File: src/rtl/bin2bcd_seq.sv
// Sequential 7-bit binary to 3-digit BCD converter (shift-and-add-3).
// Define BIN2BCD_SEG7_OUT_EN to add active-low 7-segment digit outputs.
module bin2bcd_seq (
    input  logic       clk,
    input  logic       rst,
    input  logic       start,
    input  logic [6:0] bin,
    output logic       busy,
    output logic       done,
    output logic [3:0] bcd_hund,
    output logic [3:0] bcd_tens,
    output logic [3:0] bcd_ones
`ifdef BIN2BCD_SEG7_OUT_EN
    ,
    output logic [6:0] seg_hund,
    output logic [6:0] seg_tens,
    output logic [6:0] seg_ones
`endif
);

    typedef enum logic {IDLE, SHIFT} state_t;

    state_t      state, state_n;
    logic [2:0]  cnt, cnt_n;
    logic [6:0]  sh, sh_n;
    logic [11:0] scr, scr_n, adj;
    logic [18:0] shv;
    logic [3:0]  hund_n, tens_n, ones_n;
    logic        done_n;

    function automatic logic [3:0] add3(input logic [3:0] d);
        return (d >= 4'd5) ? d + 4'd3 : d;
    endfunction

    assign adj  = {add3(scr[11:8]), add3(scr[7:4]), add3(scr[3:0])};
    assign shv  = {adj, sh} << 1;
    assign busy = (state == SHIFT);

    always_comb begin
        state_n = state;
        cnt_n   = cnt;
        sh_n    = sh;
        scr_n   = scr;
        hund_n  = bcd_hund;
        tens_n  = bcd_tens;
        ones_n  = bcd_ones;
        done_n  = 1'b0;
        unique case (state)
            IDLE: begin
                if (start) begin
                    sh_n    = bin;
                    scr_n   = '0;
                    cnt_n   = 3'd7;
                    state_n = SHIFT;
                end
            end
            SHIFT: begin
                scr_n = shv[18:7];
                sh_n  = shv[6:0];
                cnt_n = cnt - 3'd1;
                // cnt==1 means this edge performs the seventh shift
                if (cnt == 3'd1) begin
                    hund_n  = scr_n[11:8];
                    tens_n  = scr_n[7:4];
                    ones_n  = scr_n[3:0];
                    done_n  = 1'b1;
                    state_n = IDLE;
                end
            end
            default: state_n = IDLE;
        endcase
    end

    always_ff @(posedge clk or posedge rst) begin
        if (rst) begin
            state    <= IDLE;
            cnt      <= '0;
            sh       <= '0;
            scr      <= '0;
            bcd_hund <= '0;
            bcd_tens <= '0;
            bcd_ones <= '0;
            done     <= 1'b0;
        end else begin
            state    <= state_n;
            cnt      <= cnt_n;
            sh       <= sh_n;
            scr      <= scr_n;
            bcd_hund <= hund_n;
            bcd_tens <= tens_n;
            bcd_ones <= ones_n;
            done     <= done_n;
        end
    end

`ifdef BIN2BCD_SEG7_OUT_EN
    // Bit order {g,f,e,d,c,b,a}, active-low; non-decimal codes blank
    function automatic logic [6:0] seg7(input logic [3:0] d);
        logic [6:0] s;
        s = 7'b1111111;
        case (d)
            4'd0: s = 7'b1000000;
            4'd1: s = 7'b1111001;
            4'd2: s = 7'b0100100;
            4'd3: s = 7'b0110000;
            4'd4: s = 7'b0011001;
            4'd5: s = 7'b0010010;
            4'd6: s = 7'b0000010;
            4'd7: s = 7'b1111000;
            4'd8: s = 7'b0000000;
            4'd9: s = 7'b0010000;
            default: s = 7'b1111111;
        endcase
        return s;
    endfunction

    assign seg_hund = seg7(bcd_hund);
    assign seg_tens = seg7(bcd_tens);
    assign seg_ones = seg7(bcd_ones);
`endif

endmodule

File: config.mk
export PLATFORM = asap7
export DESIGN_NAME = bin2bcd_seq
export DESIGN_NICKNAME = d
export VERILOG_FILES = /design/src/rtl/bin2bcd_seq.sv
export SDC_FILE = /design/constraint.sdc
export NUM_CORES = 1
export LEC_CHECK = 0
export ABC_AREA = 1
export BUFFER_PORTS_ARGS = -buffer_cell BUFx3_ASAP7_75t_R
export CAP_MARGIN = 25
export CORE_MARGIN = 3
export CORE_UTILIZATION = 40
export CORNER = BC
export CTS_CLUSTER_DIAMETER = 5
export DETAILED_ROUTE_END_ITERATION = 16
export GPL_TIMING_DRIVEN = 0
export SYNTH_ARGS = -nofsm -noshare
export SYNTH_HDL_FRONTEND = slang
export SYNTH_SLANG_ARGS = --single-unit
File: constraint.sdc
# times in ps, capacitances in fF
create_clock -name clk -period 240 [get_ports clk]
set_clock_uncertainty 10 [all_clocks]
set_input_delay 24 -clock clk [delete_from_list [all_inputs] [get_ports clk]]
set_output_delay 24 -clock clk [all_outputs]
set_load 2 [all_outputs]
==> results of run 1 <==
state kept, by name (all words and copies together) (netlist names):
name,cells
bcd_ones,4
scr,12
cnt,3
done,1
busy,1
sh,7
bcd_hund,4
bcd_tens,4
area by class of cell:
type / count / area share, %
Buffer: 9 / 2.85
Sequential cell: 36 / 38.7
Inverter: 39 / 4.88
Tie cell: 36 / 4.47
Timing Repair Buffer: 42 / 10.2
Multi-Input combinational cell: 103 / 32.2
Tap cell: 58 / 4.80
Clock buffer: 7 / 1.90
report_power, final:
group          internal [mW]  leakage (nW)  total (mW)  switching [mW]
combinational          0.338          11.6       0.770           0.432
clock                 0.0615         0.489       0.135          0.0732
sequential             0.379          4.16       0.459          0.0799
total                  0.779          16.2        1.36           0.585
layer usage:
layer,GRT usage (%),part of all wire [%],wire (microns),vias to the layer above
M7,0,0,0,-
M6,0,0,0,0
M5,1.57,6.7,35,0
M4,1.32,6.3,33,23
M3,5.81,46,237,70
M2,7.11,41,214,1001
M1,-,-,-,714
critical path, delay by kind of cell, from the launching register on:
kind                   cells  cell delay (ps)
DFF                        1               59
and+or+nand+nor            3               43
AOI/OAI and AO/OA          1               10
buffers and inverters      2               37
through the flow:
stage	std cells	utilization [%]	hold WS (ps)	worst slack (ps)
4_1_cts	329	54.4	0.374	64.2
3_5_place_dp	306	51.5	28.4	67.7
6_report	330	54.5	9.23	62.8
3_3_place_gp	304	51.0	28.1	69.4
2_1_floorplan	223	-	17.4	78.7
5_1_grt	330	54.5	7.99	57.4
worst paths after layout:
check	startpoint	to	slack (ps)	cells after the start
max in group asynchronous	rst	scr[2]	135	6
worst max register to register	cnt[0]	bcd_hund[2]	63	6
worst min register to register	bcd_ones[0]	bcd_ones[0]	29	1
worst min-delay path	bin[0]	sh[0]	9	4
min in group asynchronous	rst	bcd_hund[3]	11	4
worst max-delay path	cnt[0]	bcd_hund[2]	63	6
layout by cell type, fill, tap and decap left out:
cell          n
TIEHIx1      36
OR2x2         2
BUFx6f        3
BUFx3        24
BUFx10        1
OA21x2        1
BUFx2        28
AO22x1        2
NOR2x1       13
BUFx12        1
BUFx12f       1
NOR2x2        7
DFFASRHQNx1  36
AO221x1       6
NAND2x1      21
INVx1        38
OAI21x1      13
INVx2         1
XOR2x2        4
OAI22x1       2
XNOR2x2       1
AND2x2        2
AO21x1        6
AND3x1        2
AOI21x1      21
synth_stat cells, types with 4 or more instances:
| master | instances | share of area (%) |
|---|---|---|
| NAND2x1 | 21 | 6.6 |
| INVx1 | 38 | 6.0 |
| NOR2x1 | 13 | 4.1 |
| XOR2x2 | 4 | 2.3 |
| OAI21x1 | 13 | 5.5 |
| BUFx2 | 5 | 1.3 |
| AO21x1 | 6 | 1.9 |
| AOI21x1 | 21 | 8.8 |
| DFFASRHQNx1 | 36 | 49 |
| NOR2x2 | 7 | 3.7 |
| AO221x1 | 6 | 3.2 |
cells by family after synthesis:
group	Yosys count	synth area share, %
other	1	0.158
AND/OR/NAND/NOR	47	16.3
buffers and inverters	48	9.82
AO/OA/AOI/OAI	51	21.7
XOR/XNOR	5	2.89
flip-flops	36	49.2
timing repair:
| action | 4_1_cts | 5_1_grt |
|---|---|---|
| hold buffers | 16 | 1 |
| endpoints found under the hold margin | 19 | 1 |
| setup endpoints to repair | 0 | 0 |
==> results.sh, run 1 <==
export IMPL_grt_pass1_vias=1742
export IMPL_multi_input_area_sq_um=11.3
export IMPL_yosysSeqAreaShare_pct=49.2
export IMPL_period_share_pct=73.8
export IMPL_grt_max_degree=15
export IMPL_crit_slowest_cell="DFFASRHQNx1"
export IMPL_cp_start_kind="flop"
export IMPL_dieArea_sq_um=205
export IMPL_hold_viol=0
export IMPL_slew_headroom_pct=76.3
export IMPL_cts_tree="built"
export IMPL_status="finished, final reports clean"
export IMPL_synth_area_sq_um=27.8
export IMPL_area_growth_pct=27.0
export IMPL_final_setup_tns_ps=0
export IMPL_hold_path_class="in2reg"
export IMPL_core_rowCount=29
export IMPL_ys_warnings_count=1
export IMPL_cp_data_arrival_time_ps=193
export IMPL_max_freq_ghz=5.64
export IMPL_slew_violations=0
export IMPL_leakagePower_nw=16.2
export IMPL_synth_cells=188
export IMPL_worst_setup_path_type="reg2reg"
export IMPL_regArea_sq_um=13.6
export IMPL_dp_hpwl_microns=392
export IMPL_antenna_left=0
export IMPL_die_x_microns=14.3
export IMPL_vias=1808
export IMPL_setup_viol=0
export IMPL_drt_iter0_drc=31
export IMPL_overflow=0
export IMPL_dpl_cell_area_sq_um=33.3
export IMPL_core_area_sq_um=64.7
export IMPL_syn_area_per_cell_sq_um=0.148
export IMPL_clock_latency_ps=38
export IMPL_ir_worst_vdd_mv=7.21
export IMPL_routedWlPerCell_microns=1.58
export IMPL_maxCapViolCount=0
export IMPL_crit_path_cell_trace="NOR2x2 -> AND3x1 -> BUFx6f -> BUFx12f -> NOR2x2 -> AOI21x1"
export IMPL_drive_above_1_share_pct=27.9
export IMPL_p_total_mw=1.36
export IMPL_die_height_microns=14.3
export IMPL_required_ps=256
export IMPL_numClockSinks=36
export IMPL_worstMarginPinSlew_ps=75.8
export IMPL_design_area_sq_um=35.3
export IMPL_numCtsBuffers=5
export IMPL_clockBufferDepth=2
export IMPL_period_minus_slack_ps=177
export IMPL_grt_pass1_wl_microns=848
export IMPL_htreeDepth=2
export IMPL_routabilityCongestion=0.526
export IMPL_route_detailed_drc=0
export IMPL_cts_clk_slew_worst_paths_ps=24
export IMPL_grt_usage_pct=3.22
export IMPL_synthFlopType="DFFASRHQNx1"
export IMPL_cts_resized=0
export IMPL_n_antenna_cell=0
export IMPL_root_buffer="BUFx2"
export IMPL_initial_utilization_pct=42.9
export IMPL_rsz0062_at_grt="false"
export IMPL_wl_microns=520
export IMPL_ys_seq_elements=36
export IMPL_async_reset_ff_share_pct=100
export IMPL_port_buffers=23
export IMPL_crit_fanout=10
export IMPL_cellPowerDensity_nw_per_um2=38700
export IMPL_ios=24
export IMPL_end_kind="flop"
export IMPL_max_stage_delay_ps=59
export IMPL_yosysUniqueCellTypes=23
export IMPL_cpMostUsedCell="NOR2x2"
export IMPL_fillers=390
export IMPL_routed_via_density=5.48
export IMPL_post_cts_setup_buffer_count=0
export IMPL_nNetsFinal=282
export IMPL_dr_pass1_iters=4
No activity file was read; power rests on OpenSTA's default activity.
==> inputs of run 2 (changes only) <==
==> constraint.sdc (replaced) <==
# times in ps, capacitances in fF
create_clock -name clk -period 160 [get_ports clk]
set_clock_uncertainty 10 [all_clocks]
set_input_delay 16 -clock clk [delete_from_list [all_inputs] [get_ports clk]]
set_output_delay 16 -clock clk [all_outputs]
set_load 2 [all_outputs]
==> results.sh, run 2 (synthesis results as in run 1) <==
export IMPL_status="finished with violations"
export IMPL_violations="setup timing"
export IMPL_reg2regPathDepth=6
export IMPL_maxCapViolCount=0
export IMPL_routabilityCongestion=0.526
export IMPL_fin_util_pct=56.9
export IMPL_die_x_microns=14.3
export IMPL_hold_viol=0
export IMPL_ir_worst_vdd_mv=11.4
export IMPL_n_antenna_cell=0
export IMPL_crit_fanout=6
export IMPL_crit_path_start="busy"
export IMPL_area_growth_pct=32.6
export IMPL_routedWlPerCell_microns=1.57
export IMPL_dp_hpwl_microns=392
export IMPL_max_freq_ghz=5.92
export IMPL_grt_pass1_vias=1822
export IMPL_die_height_microns=14.3
export IMPL_numCtsBuffers=5
export IMPL_dr_wl_m3_microns=250
export IMPL_routed_via_density=5.39
export IMPL_dieArea_sq_um=205
export IMPL_antenna_left=0
export IMPL_clockBufferDepth=2
export IMPL_cp_start_kind="flop"
export IMPL_nNetsFinal=293
export IMPL_htreeDepth=2
export IMPL_setup_viol=13
export IMPL_setup_slack_ps=-8.79
export IMPL_drt_iter0_drc=44
export IMPL_drt_m2_wl_microns=212
export IMPL_clock_latency_ps=38
export IMPL_reg2reg_from="busy"
export IMPL_dp_cells=306
export IMPL_initial_utilization_pct=42.9
export IMPL_rrSetupSlack_ps=-9
export IMPL_dr_pass1_iters=4
export IMPL_whs_path_depth=4
export IMPL_wl_microns=537
export IMPL_route_detailed_drc=0
export IMPL_cts_clk_slew_worst_paths_ps=24
export IMPL_top_regs="scr: 12 flops, sh: 7 flops"
export IMPL_grt_usage_pct=3.35
export IMPL_min_from="start"
export IMPL_period_share_pct=105
export IMPL_fin_hold_ws_ps=2.08
export IMPL_cellPowerDensity_nw_per_um2=58500
export IMPL_core_rowCount=29
export IMPL_vias=1838
export IMPL_slew_headroom_pct=76.7
export IMPL_regArea_sq_um=13.6
export IMPL_grt_pass1_wl_microns=884
export IMPL_overflow=0
export IMPL_port_buffers=23
export IMPL_ios=24
export IMPL_leakagePower_nw=18.0
export IMPL_cts_tree="built"
export IMPL_multi_input_area_sq_um=11.4
export IMPL_dpl_cell_area_sq_um=33.3
export IMPL_stdcell_count=341
export IMPL_design_area_sq_um=36.8
export IMPL_grt_max_degree=15
export IMPL_end_kind="flop"
export IMPL_period_minus_slack_ps=169
export IMPL_rsz0062_at_grt="true"
export IMPL_place_ws_ps=-12.3
export IMPL_fillers=381
export IMPL_worstMarginPinSlew_ps=74.7
export IMPL_core_area_sq_um=64.7
export IMPL_numClockSinks=36
export IMPL_worst_setup_path_type="reg2reg"
export IMPL_drive_above_1_share_pct=31.4
export IMPL_hold_path_class="in2reg"
export IMPL_final_common_cell="INVx1"
export IMPL_regMostFlops="scr"
export IMPL_cp_data_arrival_time_ps=184
export IMPL_slew_violations=0
export IMPL_largest_reg_flops=12
export IMPL_layout_common_cells="INVx1 (38), DFFASRHQNx1 (36), TIEHIx1 (36)"
export IMPL_root_buffer="BUFx2"
export IMPL_required_ps=175
export IMPL_m4_length_microns=39
==> run 2: worst max-delay path, stage by stage, from the launching register on <==
cell and delay (ps):
DFFASRHQNx1 60, NOR2x2 12, AND3x1 21, BUFx6f 16, BUFx12f 16, NOR2x2 7, AOI21x1 10
==> run 2: cell type report <==
class                           count  share of cell area (%)
Sequential cell                    36                    37.1
Buffer                              9                    3.61
Timing Repair Buffer               53                    12.9
Inverter                           39                    4.68
Tie cell                           36                    4.28
Clock buffer                        7                    1.82
Multi-Input combinational cell    103                    31.0
Tap cell                           58                    4.60
==> run 2: what timing repair did <==
| item | 4_1_cts | 5_1_grt |
|---|---|---|
| resized for setup | 3 | 10 |
| hold buffers | 23 | 0 |
| setup buffers | 6 | 3 |
| endpoints found under the hold margin | 21 | 0 |
| pin swaps | 1 | 2 |
| cloned | 1 | 0 |
| setup endpoints to repair | 20 | 30 |
==> run 2: final timing paths <==
check                              end
setup / recovery           bcd_hund[2]
hold / removal                  scr[0]
setup reg to reg           bcd_hund[2]
hold reg to reg            bcd_ones[0]
max in group asynchronous       scr[1]
min in group asynchronous  bcd_hund[3]
==> run 2: metrics by stage <==
step	total power, mW	setup TNS [ps]
after floorplan	1.66	-6.40
after detailed placement	1.86	-163
after CTS	2.14	-120
after global placement	1.85	-151
final	2.15	-82.7
after global routing	2.25	-160
==> run 2: report_power, final <==
part           switching [mW]  total [mW]  internal, mW
Sequential              0.116       0.685         0.569
Combinational           0.674        1.27         0.592
Clock                   0.110       0.202        0.0922
Total                   0.900        2.15          1.25
==> run 2: metal layers <==
metal / part of all wire [%] / GRT usage (%) / up-vias
M1: - / - / 736
M2: 39 / 7.26 / 1007
M3: 47 / 6.24 / 72
M4: 7.3 / 1.32 / 23
M5: 6.5 / 1.57 / 0
M6: 0 / 0 / 0
M7: 0 / 0 / -
==> inputs of run 3 (changes only) <==
--- a/config.mk
+++ b/config.mk
@@ -14,6 +14,7 @@
 export CTS_CLUSTER_DIAMETER = 5
 export DETAILED_ROUTE_END_ITERATION = 16
 export GPL_TIMING_DRIVEN = 0
+export REMOVE_ABC_BUFFERS = 1
 export SYNTH_ARGS = -nofsm -noshare
 export SYNTH_HDL_FRONTEND = slang
 export SYNTH_SLANG_ARGS = --single-unit
==> results.sh, run 3 (synthesis results as in run 1) <==
export IMPL_dieArea_sq_um=205
export IMPL_setup_viol=12
export IMPL_cts_tree="built"
export IMPL_end_kind="flop"
export IMPL_dr_pass1_iters=4
export IMPL_routed_via_density=5.32
export IMPL_routabilityCongestion=0.532
export IMPL_cts_clk_slew_worst_paths_ps=24
export IMPL_cpMostUsedCell="NOR2x2"
export IMPL_top_regs="scr: 12 flops, sh: 7 flops"
export IMPL_ir_worst_vdd_mv=10.2
export IMPL_p_comb_share_pct=58.2
export IMPL_port_buffers=23
export IMPL_initial_utilization_pct=42.9
export IMPL_drive_above_1_share_pct=33.8
export IMPL_core_area_sq_um=64.7
export IMPL_drt_iter0_drc=29
export IMPL_fillers=362
export IMPL_slew_headroom_pct=64.3
export IMPL_cp_start_kind="flop"
export IMPL_maxCapViolCount=0
export IMPL_drt_m2_wl_microns=210
export IMPL_largest_reg_flops=12
export IMPL_p_int_mw=1.26
export IMPL_crit_path_cell_trace="BUFx3 -> NOR2x2 -> AND3x4 -> BUFx12f -> NOR2x2 -> AOI21x1"
export IMPL_slew_violations=0
export IMPL_hold_path_class="in2async"
export IMPL_hold_viol=0
export IMPL_overflow=0
export IMPL_violations="setup timing"
export IMPL_antenna_left=0
export IMPL_p_sw_share_pct=42.1
export IMPL_seq_power_share_pct=32.8
export IMPL_multi_input_area_sq_um=11.8
export IMPL_numCtsBuffers=5
export IMPL_regArea_sq_um=13.6
export IMPL_layout_common_cells="INVx1 (37), DFFASRHQNx1 (36), TIEHIx1 (36)"
export IMPL_wl_microns=511
export IMPL_period_share_pct=105
export IMPL_clockBufferDepth=2
export IMPL_setup_slack_ps=-7.28
export IMPL_route_detailed_drc=0
export IMPL_status="finished with violations"
export IMPL_grt_max_degree=21
export IMPL_regMostFlops="scr"
export IMPL_grt_usage_pct=3.04
export IMPL_numClockSinks=36
export IMPL_p_clk_share_pct=9.0
export IMPL_cellPowerDensity_nw_per_um2=58300
export IMPL_final_common_cell="INVx1"
export IMPL_cp_data_arrival_time_ps=183
export IMPL_ios=24
export IMPL_max_freq_ghz=5.98
export IMPL_root_buffer="BUFx2"
export IMPL_nNetsFinal=293
export IMPL_routedWlPerCell_microns=1.49
export IMPL_vias=1818
export IMPL_leakagePower_nw=18.6
export IMPL_dp_hpwl_microns=345
export IMPL_crit_fanout=7
export IMPL_crit_slowest_cell="DFFASRHQNx1"
export IMPL_area_growth_pct=34.4
export IMPL_die_height_microns=14.3
export IMPL_die_x_microns=14.3
export IMPL_dr_wl_m3_microns=236
export IMPL_htreeDepth=2
export IMPL_grt_pass1_vias=1659
export IMPL_rsz0062_at_grt="true"
export IMPL_worst_setup_path_type="reg2reg"
export IMPL_required_ps=175
export IMPL_n_antenna_cell=0
export IMPL_period_minus_slack_ps=167
export IMPL_p_total_mw=2.18
export IMPL_final_setup_tns_ps=-70.3
export IMPL_switchingPower_uw=915
export IMPL_grt_pass1_wl_microns=817
export IMPL_max_stage_delay_ps=51
export IMPL_core_rowCount=29
export IMPL_clock_latency_ps=38
export IMPL_worstMarginPinSlew_ps=114
export IMPL_m4_length_microns=44
## run 3: per-layer routing
metal	track usage [%]	up-vias	part of all wire (%)
M4	1.47	18	8.6
M1	-	737	-
M5	1.36	0	3.9
M6	0	0	0
M3	5.24	61	46
M7	0	-	0
M2	6.89	1002	41
## run 3: critical path, delay by kind of cell (launching register included)
family                 cells  cell delay, ps
buffers and inverters      2              37
flip-flops                 1              51
AND/OR/NAND/NOR            3              43
AO/OA/AOI/OAI              1               9
## run 3: metrics by stage
| step | utilization, % | instances | hold WS [ps] | cell area, sq um | setup slack [ps] |
|---|---|---|---|---|---|
| after floorplan | - | 214 | 9.38 | 28.3 | -138 |
| after global placement | 49.4 | 295 | 20.1 | 32.0 | -173 |
| after detailed placement | 50.3 | 297 | 20.6 | 32.5 | -128 |
| after CTS | 55.6 | 333 | 0.238 | 35.9 | -8.16 |
| after global routing | 57.7 | 342 | 1.79 | 37.3 | -12.2 |
| final | 57.7 | 342 | 0.866 | 37.3 | -7.28 |
## run 3: worst paths after layout
| kind | start | endpoint | slack (ps) | depth (start not counted) |
|---|---|---|---|---|
| hold / removal | rst | sh[3] | 0.9 | 3 |
| min in group clk | bin[3] | sh[3] | 5 | 4 |
| max in group asynchronous | rst | bcd_ones[3] | 81 | 4 |
| setup / recovery | busy | bcd_hund[0] | -7 | 6 |
| setup reg to reg | busy | bcd_hund[0] | -7 | 6 |
| hold reg to reg | bcd_ones[0] | bcd_ones[0] | 30 | 1 |
## run 3: power groups by stage
stage	Combinational, mW	Clock, mW	Sequential (mW)
finish	1.27	0.196	0.713
global route	1.34	0.211	0.725
CTS	1.19	0.200	0.713
detailed placement	1.05	0	0.767
global placement	1.04	0	0.769
floorplan	0.867	0	0.746
## run 3: cell type report
class                           instances  area share [%]
Clock buffer                            8            1.84
Inverter                               39            4.73
Multi-Input combinational cell        103            31.7
Sequential cell                        36            36.6
Tap cell                               58            4.53
Tie cell                               36            4.22
Timing Repair Buffer                   62            16.4
## run 3: timing repair
item / in CTS / in global routing
setup endpoints to repair: 37 / 24
endpoints found under the hold margin: 29 / 1
cloned: 0 / 2
pin swaps: 1 / 1
setup buffers: 11 / 8
gates resized for setup: 7 / 12
hold buffers: 17 / 1
